<file path="src/rtl/mem_router_pkg.sv">
// Shared types and helpers for the memory region router.
// Holds the response FSM encoding and the region-mapping predicate.
package mem_router_pkg;

    localparam int MAX_REGIONS = 8;

    typedef enum logic [1:0] {
        IDLE,
        RESP,
        WAIT
    } state_t;

    function automatic logic region_is_mapped(input int idx, input int num);
        return idx < num;
    endfunction

endpackage

</file>
<file path="src/rtl/mem_region_decode.sv">
// Combinational region decode: index, mapped/slow/illegal flags and per-region strobes.
// Zero latency; no backpressure of its own, strobes follow the accept input.
module mem_region_decode
    import mem_router_pkg::*;
#(
    parameter int NUM_REGIONS = 4,
    parameter int SEL_W       = 2
) (
    input  logic [SEL_W-1:0]       addr_sel,
    input  logic                   write,
    input  logic                   accept,
    input  logic [NUM_REGIONS-1:0] slow_mask,
    input  logic [NUM_REGIONS-1:0] ro_mask,
    output logic [SEL_W-1:0]       idx,
    output logic                   mapped,
    output logic                   slow,
    output logic                   illegal,
    output logic [NUM_REGIONS-1:0] valid_strb,
    output logic [NUM_REGIONS-1:0] write_strb
);

    logic [NUM_REGIONS-1:0] hit;
    logic                   ro;

    always_comb begin
        idx    = addr_sel;
        mapped = region_is_mapped(32'(addr_sel), NUM_REGIONS);
        hit    = '0;
        // hit stays all-zero for unmapped indices, so every strobe is suppressed
        for (int i = 0; i < NUM_REGIONS; i++) begin
            hit[i] = (addr_sel == SEL_W'(i));
        end
        slow       = |(hit & slow_mask);
        ro         = |(hit & ro_mask);
        valid_strb = accept ? hit : '0;
        write_strb = (accept && write) ? (hit & ~ro_mask) : '0;
        illegal    = accept && (!mapped || (write && ro));
    end

endmodule

</file>
<file path="src/rtl/mem_region_router.sv">
// Routes the pipeline mem port to N address-decoded regions; reads return 1 cycle (fast) or 2 (slow).
// cpu_stall is high for the single WAIT cycle of a slow read; writes and errors never stall.
module mem_region_router
    import mem_router_pkg::*;
#(
    parameter int                     NUM_REGIONS = 4,
    parameter int                     SEL_LSB     = 17,
    parameter int                     SEL_W       = 2,
    parameter logic [MAX_REGIONS-1:0] SLOW_MASK   = '0,
    parameter logic [MAX_REGIONS-1:0] RO_MASK     = '0
) (
    input  logic                      clk,
    input  logic                      rst,
    input  logic                      cpu_valid,
    input  logic                      cpu_write,
    input  logic [3:0]                cpu_wmask,
    input  logic [31:0]               cpu_wdata,
    input  logic [31:0]               cpu_addr,
    output logic [31:0]               cpu_rdata,
    output logic                      cpu_stall,
    output logic                      cpu_err,
    output logic [7:0]                err_count,
    output logic [NUM_REGIONS-1:0]    mem_valid,
    output logic [NUM_REGIONS-1:0]    mem_write,
    output logic [3:0]                mem_wmask,
    output logic [31:0]               mem_wdata,
    output logic [31:0]               mem_addr,
    input  logic [32*NUM_REGIONS-1:0] mem_rdata
);

    state_t           state, state_nxt;
    logic             accept;
    logic [SEL_W-1:0] idx;
    logic [SEL_W-1:0] q_sel;
    logic             q_read;
    logic             mapped;
    logic             slow;
    logic             illegal;

    assign cpu_stall = (state == WAIT);
    // rst gates accept so nothing reaches the regions while reset is held or on its release edge
    assign accept    = cpu_valid && !cpu_stall && !rst;

    assign mem_addr  = cpu_addr;
    assign mem_wdata = cpu_wdata;
    assign mem_wmask = cpu_wmask;

    mem_region_decode #(
        .NUM_REGIONS (NUM_REGIONS),
        .SEL_W       (SEL_W)
    ) u_decode (
        .addr_sel   (cpu_addr[SEL_LSB +: SEL_W]),
        .write      (cpu_write),
        .accept     (accept),
        .slow_mask  (SLOW_MASK[NUM_REGIONS-1:0]),
        .ro_mask    (RO_MASK[NUM_REGIONS-1:0]),
        .idx        (idx),
        .mapped     (mapped),
        .slow       (slow),
        .illegal    (illegal),
        .valid_strb (mem_valid),
        .write_strb (mem_write)
    );

    always_ff @(posedge clk or posedge rst) begin
        if (rst) begin
            state <= IDLE;
        end else begin
            state <= state_nxt;
        end
    end

    always_comb begin
        state_nxt = IDLE;
        if (state == WAIT) begin
            state_nxt = RESP;
        end else if (accept) begin
            state_nxt = (slow && !cpu_write) ? WAIT : RESP;
        end
    end

    // q_read is only set for mapped reads, so the mux never selects a nonexistent region
    always_ff @(posedge clk or posedge rst) begin
        if (rst) begin
            q_sel  <= '0;
            q_read <= 1'b0;
        end else if (accept) begin
            q_sel  <= idx;
            q_read <= !cpu_write && mapped;
        end
    end

    always_comb begin
        cpu_rdata = '0;
        if (state == RESP && q_read) begin
            for (int i = 0; i < NUM_REGIONS; i++) begin
                if (q_sel == SEL_W'(i)) begin
                    cpu_rdata = mem_rdata[32*i +: 32];
                end
            end
        end
    end

    always_ff @(posedge clk or posedge rst) begin
        if (rst) begin
            cpu_err   <= 1'b0;
            err_count <= '0;
        end else begin
            cpu_err <= illegal;
            if (illegal && err_count != 8'hFF) begin
                err_count <= err_count + 8'd1;
            end
        end
    end

endmodule

</file>
<file path="config.mk">
export PLATFORM = ihp-sg13g2
export DESIGN_NAME = mem_region_router
export DESIGN_NICKNAME = d
export VERILOG_FILES = /design/src/rtl/mem_router_pkg.sv /design/src/rtl/mem_region_decode.sv /design/src/rtl/mem_region_router.sv
export SDC_FILE = /design/constraint.sdc
export NUM_CORES = 1
export LEC_CHECK = 0
export BUFFER_PORTS_ARGS = -buffer_cell sg13g2_buf_2
export CORE_MARGIN = 25
export CORE_UTILIZATION = 32
export DETAILED_ROUTE_END_ITERATION = 16
export PLACE_DENSITY_LB_ADDON = 0.08
export SYNTH_ARGS = -nofsm -noshare
export SYNTH_HDL_FRONTEND = slang
export SYNTH_SLANG_ARGS = --single-unit
</file>
<file path="constraint.sdc">
create_clock -name clk -period 0.9 [get_ports clk]
set_input_delay 0.045 -clock clk [delete_from_list [all_inputs] [get_ports clk]]
set_output_delay 0.045 -clock clk [all_outputs]
set_load 0.05 [all_outputs]
</file>
Word level (Yosys, flattened, before mapping):

Index checks and enable logic that the tools add are counted.
W data, S select, Z words.

* logic and storage cells: 29
* latch bits: 0
* bits of input ports: 200
* bits in writable memories: 0
* output and inout port bits: 118
* bits in read-only memories: 0
* memories: 0
* register bits after elaboration: 5

* multiply operators: 0
* mux-type cells: 9
* $lt $le $gt $ge: 0
* bitwise operators: 0
* shifts and indexed selects: 0
* add/subtract/negate cells: 0
* equal/unequal tests: 8
* reductions and logical operators: 9
* div/mod/pow operators: 0

Operators with widths (number)
* $mux W32: 5
* $eq A2 B2 Y1 const B: 5
* $mux W4: 2
* $eq A2 B1 Y1 const B: 3
* $logic_and A1 B1 Y1: 4
* $logic_not A2 Y1: 2
* $logic_not A1 Y1: 3
* $mux W1: 2

Depth between registers and ports, before layout:

Gate-level depths: netlist of run 1.

* word-level depth: 6
* depth in mapped cells: 5
* mapped depth without buffers: 4

By module:

A second synthesis of run 1 with hierarchy kept.

* cells, all modules: 222
* area total of the unflattened synthesis: 3665.1 um^2

By module, submodules not included
* mem_region_router: seq. area each 685.8 um^2, area each 3383.9 um^2, cells each 200, times used 1
* mem_region_decode: seq. area each 0.0 um^2, area each 281.2 um^2, cells each 22, times used 1

Worst setup path after synthesis of run 1:

OpenSTA, ideal clock, no wires.

* path kind: register to output
* start point: reg q_sel[0]
* end point: out cpu_rdata[10]
* path slack: -0.050 ns
* arrival: 0.905 ns
* buffers on the path: 3
* cell stages (with the launch flop): 6
* required time: 0.855 ns
* cells stage by stage: dfrbpq_1 > buf_16 > buf_16 > buf_8 > a21oi_1 > o21ai_1

* longest elaborated chain between the ends: 6
* elaborated cells on any way between the ends: 9
* classes of those cells: 3 x eq/ne; 5 x mux; 1 x reduce/logical

Ends and longest elaborated chain
* from (decl): line mem_region_router.sv:34 `logic [SEL_W-1:0] q_sel;`
* from (signal assigned): line mem_region_router.sv:88 `q_sel <= idx;`
* $logic_not A2 Y1: line mem_region_router.sv:97 `if (q_sel == SEL_W'(i)) begin`
* $mux W32 (3 in series): line mem_region_router.sv:97
* $mux W32 (*): line mem_region_router.sv:97
* $mux W32 (*): line mem_region_router.sv:95 `if (state == RESP && q_read) begin`
* to (decl): line mem_region_router.sv:19 `output logic [31:0] cpu_rdata,`

Every way passes the cells marked *; elsewhere a longest branch is shown, timed or not.

Worst setup path in the final report of run 1:

* start point: reg q_sel[1]
* end point: out cpu_rdata[15]

The elaborated chain is that of the path after synthesis.

==> summary.txt, run 1 <==
Outcome
  • Outcome: finished, violations left
  • Violated checks: setup timing

Cells and area
  • Antenna diode count: 0
  • Share of cells above drive strength 1: 58.3%
  • Fin nets: 633
  • Syn-to-layout area delta: 69.2%
  • Finished Cell Area: approximately 5300 sq um

STA
  • Tightest Pin Transition: approximately 0.16 ns
  • Final Hold Fails: 0
  • Clock Skew: 0 ns
  • Fmax: 955 MHz
  • Pins over their fanout limit: 0
  • Max Slew Vio Count: 0
  • RSZ-0062 raised after global routing: yes
  • Setup Viol. Count Final: 32
  • Tmin final: roughly 1.0 ns
  • Post-route setup slack: -0.147 ns
  • Tcrit/Tclk final: 116%
  • Max_slew headroom: around 94%

Setup path
  • Worst setup path class: reg -> out
  • Arr. time, crit path: 1.00 ns
  • CP startpoint kind: flip-flop
  • WP data required: ~0.85 ns
  • Crit path max fanout: 8
  • Reg-to-reg setup timing slack: between 0.2 and 0.25 ns
  • Critical path endpoint category: output port

Pwr
  • LEAKAGE: approximately 310 nW
  • Total power: 1.76 mW
  • Pwr/cell area: 330 nW/um^2
  • Peak VDD IR: around 7.1 mV

Job
  • Number of max-cap violations: 0

Clock tree
  • Clock buffer depth: 2
  • Root Buffer: buf_4
  • Clock latency on the worst-skew pair: 0.15 ns
  • Clock sink count: 4
  • CTS tree: built
  • H-tree depth: 1
  • Num CTS Buffers: 3
  • Cts hold-fix bufs: 0
  • Clk slew on worst S/H paths: 0.03 ns

Detailed routing
  • Remaining antenna violation count: 0
  • # DRC: 0
  • Count of TritonRoute iterations in the first routing pass: 4
  • DR WL/cell: 27.9 microns
  • Initial DRC count: 104
  • Vias per std cell: 4.77
  • Final WL: 12.1 mm
  • Routed vias: 2059

Global routing
  • Number of global-route vias before repair: 2156
  • Pin count of the biggest net entering global routing: 9
  • Total gr overflow: 0
  • Tot GR Track Use: 6.64%
  • Global-route wire length before repair: 15.9 mm
  • Antenna violations before repair: 0

Floorplanning
  • Chip height: between 100 and 150 microns
  • Initial Utilization: 33.9%
  • TAP cells: 0
  • Die width: 149 microns
  • DIE AREA: 22300 sq um
  • FP Rows: 25
  • Num ports: 318
  • Core footprint: 9300 sq um

Logic synthesis
  • Yosys cell types: 19
  • Sequential cell area fraction in the yosys report: 6.22%
  • Syn Area/Cell: between 10 and 15 sq um
  • Synth warn: 1
  • Cells after Synth: 286
  • Synth Cell Area: 3150 sq um
  • Synth Register Bits: 4

Worst hold path
  • Hold Crit Class: in -> reg

Placement
  • Setup WS pre-CTS: -0.0112 ns
  • Placement-stage cell area: roughly 4200 sq um
  • HPWL Detailed: 10.2 mm
  • Buffers on Ports: 175
  • RD Place Congestion: between 0.6 and 0.7
## cell usage after synthesis, drive strengths merged
cell type | count | share of area [%]
inv | 4 | 0.81
nand2b | 1 | 0.29
nand2 | 37 | 8.6
o21ai | 35 | 10
nand3 | 1 | 0.29
nor2 | 4 | 0.92
buf | 98 | 34
nor3 | 4 | 1.2
dfrbpq | 4 | 6.2
tielo | 1 | 0.23
and3 | 1 | 0.40
mux2 | 32 | 18
nor2b | 32 | 9.2
a21oi | 32 | 9.2
## layer usage
| layer | global-route usage, % | wire (microns) | up-vias |
|---|---|---|---|
| Metal1 | - | - | 1153 |
| Metal2 | 15.1 | 6170 | 889 |
| Metal3 | 11.7 | 5870 | 17 |
| Metal4 | 0.125 | 37 | 0 |
| Metal5 | 0 | 0 | - |
## sequential cells by signal, summed over array words and instances (netlist names)
register,count
state,1
q_read,1
q_sel,2
## cell families (layout without fill, tap and decap cells)
family / after synthesis / count (layout) / synth area share (%)
other: 1 / 10 / 0.230
flip-flops: 4 / 4 / 6.22
buffers and inverters: 102 / 239 / 34.9
AO/OA/AOI/OAI: 67 / 67 / 19.3
AND/OR/NAND/NOR: 80 / 80 / 20.9
multiplexers: 32 / 32 / 18.4
## what timing repair did
| item | CTS | global route |
|---|---|---|
| setup buffers | 16 | 10 |
| resized for setup | 64 | 51 |
| endpoints found under the hold margin | 0 | 0 |
| pin swaps | 34 | 19 |
| endpoints found under the setup margin | 32 | 32 |
## through the flow
step	hold WS (ns)	utilization, %	cells	TNS, ns
floorplan	0.126	-	295	-0.680
global placement	0.0902	44.9	402	0
detailed placement	0.0902	44.9	402	-0.0283
CTS	0.0512	52.1	422	-3.45
global route	0.0548	57.3	432	-6.28
finish	0.0537	57.3	432	-3.97
## critical path: stages, from the launching register on
cell      delay (ns)
dfrbpq_2        0.19
buf_1           0.06
and3_2          0.16
buf_8           0.10
buf_16          0.08
nand2_2         0.04
o21ai_1         0.05
buf_4           0.16
## final cells by class
type / instances / area (sq um)
fillers: 547 / 3970
repair buffers: 231 / 3020
multi-input cells: 179 / 1960
flip-flops and latches: 4 / 200
tie cells: 10 / 72.6
clock buffers: 4 / 50.8
inverters: 4 / 25.4
## where the power goes
group / switching, mW / internal (mW)
combinational: 0.535 / 0.758
sequential: 0.0154 / 0.265
clock: 0.0513 / 0.133
total: 0.602 / 1.16
## placed cells by master, fill, tap and decap left out, drive strengths merged
cell type,instances
inv,4
o21ai,35
and3,1
nand3,1
dfrbpq,4
nor2b,32
nand2b,1
a21oi,32
mux2,32
buf,235
nor3,4
nor2,4
tielo,10
nand2,37
## worst paths after layout
| check | startpoint | depth (start not counted) | endpoint |
|---|---|---|---|
| max | q_sel[1] | 7 | cpu_rdata[15] |
| min | cpu_write | 2 | q_read |
| max reg2reg | q_sel[0] | 4 | q_sel[0] |
| min reg2reg | q_read | 2 | q_read |
| max in group asynchronous | rst | 2 | q_sel[0] |
| min in group asynchronous | rst | 2 | q_sel[1] |
Note: power is estimated with default switching activity, not from simulation.
==> inputs of run 2 (changes only) <==
--- a/config.mk
+++ b/config.mk
@@ -5,11 +5,11 @@
 export SDC_FILE = /design/constraint.sdc
 export NUM_CORES = 1
 export LEC_CHECK = 0
-export BUFFER_PORTS_ARGS = -buffer_cell sg13g2_buf_2
 export CORE_MARGIN = 25
-export CORE_UTILIZATION = 32
+export CORE_UTILIZATION = 67
 export DETAILED_ROUTE_END_ITERATION = 16
-export PLACE_DENSITY_LB_ADDON = 0.08
+export DONT_BUFFER_PORTS = 1
+export PLACE_DENSITY = 0.8
 export SYNTH_ARGS = -nofsm -noshare
 export SYNTH_HDL_FRONTEND = slang
 export SYNTH_SLANG_ARGS = --single-unit
==> summary.txt, run 2 (same netlist as run 1, synthesis figures left out) <==
Pwr
  • Pwr/cell area: 381 nW/um^2 (+15%)
  • Switching share of power: 38.2% (+4.0 points)
  • NetSw: 0.598 mW (-0.69%)
  • LEAKAGE: 84.9 nW (-72%)
  • Sequential share of power: 17.9% (+2.0 points)
  • Comb pwr share: 73.9% (+0.4 points)
  • Peak VDD IR: 6.22 mV (-13%)
  • Clk pwr share: 8.2% (-2.3 points)
  • Pint: 0.965 mW (-17%)

Cells and area
  • Fin nets: 493 (-22%)
  • Syn-to-layout area delta: 30.1%
  • Max reg flops: 2 (unchanged)
  • Share of cells above drive strength 1: 38.0% (-20 points)
  • Finished Cell Area: 4100 sq um (-23%)
  • Fillers: 95 (-83%)
  • Most frequent cells in the layout: buf_8 (49), o21ai_1 (35), mux2_1 (32), nand2_1 (26), a21oi_1 (24)
  • Commonest non-fill, non-tap cell in the layout: buf_8
  • Antenna diode count: 0 (unchanged)
  • Biggest regs: q_sel x2, q_read x1, state x1
  • Register bank with the most flops: q_sel

Floorplanning
  • FP Rows: 17 (-32%)
  • Num ports: 318 (unchanged)
  • Chip height: 119 microns (-21%)
  • Die width: 119 microns (-21%)
  • TAP cells: 0 (unchanged)
  • Initial Utilization: 72.4% (+39 points)
  • DIE AREA: 14100 sq um (-37%)
  • Core footprint: 4350 sq um (-53%)

Clock tree
  • Clk slew on worst S/H paths: 0.03 ns (about the same)
  • CTS tree: built
  • Clock buffer depth: 2 (unchanged)
  • Clock sink count: 4 (unchanged)
  • Num CTS Buffers: 3 (unchanged)
  • Root Buffer: buf_2
  • H-tree depth: 1 (unchanged)
  • Clock latency on the worst-skew pair: 0.14 ns (about the same)

Global routing
  • Pin count of the biggest net entering global routing: 9 (unchanged)
  • Antenna violations before repair: 0 (unchanged)
  • Tot GR Track Use: 10.9% (+4.2 points)
  • Total gr overflow: 0 (unchanged)
  • Global-route wire length before repair: 15.7 mm (-1.1%)
  • Number of global-route vias before repair: 1801 (-16%)

STA
  • Post-route setup slack: -0.198 ns (-0.0513 ns)
  • Fmax: 911 MHz (-4.7%)
  • Tmin final: 1.10 ns (+0.0513 ns)
  • Tightest Pin Transition: 0.229 ns (+0.0712 ns)
  • Max Slew Vio Count: 0 (unchanged)
  • Max_slew headroom: 90.9% (-2.8 points)
  • Final Hold Fails: 0 (unchanged)
  • Pins over their fanout limit: 0 (unchanged)
  • Setup Viol. Count Final: 32 (unchanged)
  • RSZ-0062 raised after global routing: yes
  • Clock Skew: 0 ns (unchanged)
  • Tcrit/Tclk final: 122% (+5.7 points)
  • Setup TNS: -4.46 ns (-0.498 ns)

Placement
  • HPWL Detailed: 10.2 mm (-0.49%)
  • Placement-stage cell area: 3460 sq um (-17%)
  • RD Place Congestion: 0.603 (-0.59%)
  • Buffers on Ports: 0 (-100%)

Setup path
  • Worst setup path class: reg -> out
  • WP data required: 0.85 ns (about the same)
  • Crit path max fanout: 8 (unchanged)
  • CP startpoint kind: flip-flop
  • Critical path endpoint category: output port
  • Arr. time, crit path: 1.05 ns (+0.05 ns)

Outcome
  • Outcome: finished, violations left
  • Violated checks: setup timing

Detailed routing
  • DR WL/cell: 46.4 microns (+66%)
  • Routed vias: 2047 (-0.58%)
  • Count of TritonRoute iterations in the first routing pass: 4 (unchanged)
  • Vias per std cell: 7.01 (+47%)
  • Final WL: 13.6 mm (+12%)
  • # DRC: 0 (unchanged)
  • Initial DRC count: 152 (+46%)
  • Remaining antenna violation count: 0 (unchanged)

Job
  • Number of max-cap violations: 0 (unchanged)

Worst hold path
  • Hold Crit Class: in -> reg
## run 2: stage by stage
stage	power, mW	utilization, %	worst slack (ns)	hold slack [ns]	std cells
after floorplan	1.34	-	-0.0240	0.126	295
after global placement	1.15	79.5	0.0299	0.0902	270
after detailed placement	1.17	79.5	0.0167	0.0902	270
after CTS	1.42	86.9	-0.143	0.0292	285
after global routing	1.64	94.2	-0.263	0.0310	292
final	1.56	94.2	-0.198	0.0350	292
## run 2: worst max-delay path: stages (launching register included)
cell	delay, ns
dfrbpq_2	0.24
buf_8	0.13
buf_2	0.09
mux2_1	0.16
nand2_1	0.06
o21ai_1	0.11
buf_8	0.13
## run 2: timing repair
action | 4_1_cts | 5_1_grt
setup endpoints to repair | 32 | 32
gates cloned | 0 | 0
hold endpoints to repair | 1 | 0
gates resized for setup | 18 | 46
hold buffers | 1 | 0
pin swaps | 14 | 29
setup buffers | 10 | 7
## run 2: power by group through the flow
stage / Clock (mW) / Sequential [mW] / Combinational [mW]
floorplan: 0 / 0.272 / 1.07
global placement: 0 / 0.281 / 0.869
detailed placement: 0 / 0.281 / 0.891
CTS: 0.131 / 0.281 / 1.00
global route: 0.148 / 0.280 / 1.21
finish: 0.129 / 0.279 / 1.15
## run 2: worst paths after layout
path | start | end | slack, ns | cells after the start
hold reg to reg | q_sel[1] | q_sel[1] | 0.32 | 2
hold / removal | cpu_addr[18] | q_sel[1] | 0.03 | 2
max in group asynchronous | rst | q_read | 0.77 | 1
setup / recovery | q_sel[0] | cpu_rdata[26] | -0.20 | 6
min in group asynchronous | rst | q_sel[1] | 0.11 | 1
setup reg to reg | q_sel[0] | q_sel[0] | 0.19 | 4
## run 2: metal layers
metal	vias to the layer above	wire length (microns)	part of all wire (%)	global-route usage (%)
Metal5	-	0	0	0
Metal3	151	5340	39	15.8
Metal4	0	1020	7.5	1.70
Metal1	870	-	-	-
Metal2	1026	7200	53	27.5
## run 2: area by class of cell
| cell class | instances | area [sq um] | share of cell area (%) |
|---|---|---|---|
| Inverter | 4 | 25.4 | 0.620 |
| Timing Repair Buffer | 91 | 1800 | 43.9 |
| Sequential cell | 4 | 200 | 4.87 |
| Clock buffer | 4 | 34.5 | 0.841 |
| Tie cell | 10 | 72.6 | 1.77 |
| Multi-Input combinational cell | 179 | 1970 | 48.0 |
==> inputs of run 3 (changes only) <==
--- a/config.mk
+++ b/config.mk
@@ -5,11 +5,11 @@
 export SDC_FILE = /design/constraint.sdc
 export NUM_CORES = 1
 export LEC_CHECK = 0
-export CORE_MARGIN = 25
-export CORE_UTILIZATION = 67
+export CORE_UTILIZATION = 60
 export DETAILED_ROUTE_END_ITERATION = 16
 export DONT_BUFFER_PORTS = 1
-export PLACE_DENSITY = 0.8
+export PLACE_DENSITY = 0.73
+export SETUP_SLACK_MARGIN = 0.1
 export SYNTH_ARGS = -nofsm -noshare
 export SYNTH_HDL_FRONTEND = slang
 export SYNTH_SLANG_ARGS = --single-unit
==> summary.txt, run 3 (same netlist as run 1, synthesis figures left out) <==
Clock tree
  • Clk slew on worst S/H paths: 0.03 ns (about the same)
  • H-tree depth: 1 (unchanged)
  • Num CTS Buffers: 3 (unchanged)
  • Clock sink count: 4 (unchanged)
  • CTS tree: built
  • Root Buffer: buf_4
  • Clock latency on the worst-skew pair: 0.16 ns (+0.02 ns)
  • Clock buffer depth: 2 (unchanged)

Cells and area
  • Fin nets: 487 (-1.2%)
  • Fillers: 193 (+100%)
  • Biggest regs: q_sel x2, q_read x1, state x1
  • Most frequent cells in the layout: buf_8 (52), o21ai_1 (35), mux2_1 (32), nand2_1 (29), a21oi_1 (29)
  • Syn-to-layout area delta: 27.8%
  • Max reg flops: 2 (unchanged)
  • Commonest non-fill, non-tap cell in the layout: buf_8
  • Finished Cell Area: 4030 sq um (-1.8%)
  • Register bank with the most flops: q_sel
  • Share of cells above drive strength 1: 34.6% (-3.4 points)
  • Antenna diode count: 0 (unchanged)

STA
  • Post-route setup slack: -0.153 ns (+0.0446 ns)
  • RSZ-0062 raised after global routing: yes
  • Pins over their fanout limit: 0 (unchanged)
  • Tcrit/Tclk final: 117% (-5.0 points)
  • Tightest Pin Transition: 0.224 ns (-0.00539 ns)
  • Clock Skew: 0 ns (unchanged)
  • Tmin final: 1.05 ns (-0.0446 ns)
  • Setup Viol. Count Final: 32 (unchanged)
  • Setup TNS: -3.69 ns (+0.774 ns)
  • Fmax: 949 MHz (+4.2%)
  • Final Hold Fails: 0 (unchanged)
  • Max_slew headroom: 91.1% (+0.22 points)
  • Max Slew Vio Count: 0 (unchanged)

Global routing
  • Tot GR Track Use: 11.6% (+0.75 points)
  • Antenna violations before repair: 0 (unchanged)
  • Pin count of the biggest net entering global routing: 9 (unchanged)
  • Total gr overflow: 0 (unchanged)
  • Number of global-route vias before repair: 1780 (-1.2%)
  • Global-route wire length before repair: 14.1 mm (-10%)

Detailed routing
  • DR WL/cell: 38.2 microns (-18%)
  • Count of TritonRoute iterations in the first routing pass: 4 (unchanged)
  • Initial DRC count: 132 (-13%)
  • # DRC: 0 (unchanged)
  • Routed vias: 1853 (-9.5%)
  • Vias per std cell: 6.48 (-7.6%)
  • Remaining antenna violation count: 0 (unchanged)
  • Final WL: 10.9 mm (-19%)

Worst hold path
  • Hold Path Origin: cpu_addr[18]
  • Hold Crit Class: in -> reg
  • Min-Delay Path Depth: 2 (unchanged)
  • Sink of the worst hold path: q_sel[1]

Setup path
  • Crit path max fanout: 6 (-2)
  • Critical path endpoint category: output port
  • R2R Path Start: q_sel[0]
  • CP startpoint kind: flip-flop
  • Reg-to-reg setup timing slack: 0.36 ns (+0.17 ns)
  • Reg2reg path depth: 3 (-1)
  • WP data required: 0.85 ns (about the same)
  • Worst setup path class: reg -> out
  • Worst r2r dst: q_sel[0]
  • Arr. time, crit path: 1.01 ns (-0.04 ns)

Floorplanning
  • TAP cells: 0 (unchanged)
  • DIE AREA: 11500 sq um (-18%)
  • Core footprint: 4900 sq um (+13%)
  • Die width: 107 microns (-9.4%)
  • Num ports: 318 (unchanged)
  • Initial Utilization: 64.3% (-8.1 points)
  • Chip height: 107 microns (-9.4%)
  • FP Rows: 18 (+1)

Placement
  • Buffers on Ports: 0 (unchanged)
  • HPWL Detailed: 8.74 mm (-14%)
  • Placement-stage cell area: 3400 sq um (-1.7%)
  • RD Place Congestion: 0.557 (-7.6%)

Job
  • Number of max-cap violations: 0 (unchanged)

Pwr
  • Total power: 1.60 mW (+2.1%)
  • LEAKAGE: 114 nW (+34%)
  • Pwr/cell area: 396 nW/um^2 (+3.9%)
  • Peak VDD IR: 2.94 mV (-53%)

Outcome
  • Violated checks: setup timing
  • Outcome: finished, violations left
## run 3: changes by cell type in the layout (fill, tap and decap cells not counted)
| cell | change |
|---|---|
| buf_2 | -6 |
| a21oi_1 | +5 |
| a21oi_2 | -5 |
| buf_1 | -5 |
| nor2b_1 | +4 |
| nor2b_2 | -4 |
| buf_4 | +3 |
| buf_8 | +3 |
| nand2_1 | +3 |
| nand2_2 | -3 |
| buf_16 | -1 |
| dfrbpq_1 | -1 |
| dfrbpq_2 | +1 |
## run 3: area by class of cell
type	count	area, sq um	share of cell area [%]
clock buffers	4	50.8	1.26
multi-input cells	179	1910	47.5
flip-flops and latches	4	201	5.00
inverters	4	25.4	0.631
tie cells	10	72.6	1.80
repair buffers	85	1760	43.8
## run 3: worst max path at each step
stage	startpoint	to	cells past startpoint
after floorplan	q_sel[0]	cpu_rdata[11]	5
after global placement	q_sel[0]	cpu_rdata[1]	6
after detailed placement	q_sel[0]	cpu_rdata[23]	6
after CTS	q_sel[0]	cpu_rdata[31]	6
after global routing	q_sel[1]	cpu_rdata[0]	6
final	q_sel[0]	cpu_rdata[23]	6
## run 3: layer usage
metal | routed length (microns) | GRT usage [%] | share of wire, %
Metal5 | 0 | 0 | 0
Metal4 | 986 | 2.77 | 9.0
Metal2 | 6110 | 31.7 | 56
Metal3 | 3840 | 14.5 | 35
## run 3: worst max-delay path, stage by stage (launching register included)
cell      delay [ns]
dfrbpq_2        0.23
buf_8           0.12
buf_8           0.08
mux2_1          0.17
nand2_2         0.04
o21ai_1         0.09
buf_8           0.12
## run 3: power by group
group / switching [mW] / internal [mW]
sequential: 0.0140 / 0.266
combinational: 0.493 / 0.632
clock: 0.0563 / 0.134
total: 0.563 / 1.03
## run 3: what timing repair did
action                                  4_1_cts  5_1_grt
endpoints found under the setup margin       32       32
hold buffers                                  1        0
endpoints found under the hold margin         1        0
pin swaps                                    28       23
gates resized for setup                      35       24
setup buffers                                11        2
## run 3: metrics by stage
stage | worst slack, ns | utilization [%] | cells | hold WS [ns]
CTS | -0.129 | 78.2 | 284 | 0.0188
detailed placement | -0.0362 | 69.4 | 268 | 0.0902
finish | -0.153 | 82.2 | 286 | 0.0325
global placement | 0.0232 | 69.4 | 268 | 0.0902
global route | -0.232 | 82.2 | 286 | 0.0454
floorplan | -0.0240 | - | 295 | 0.126
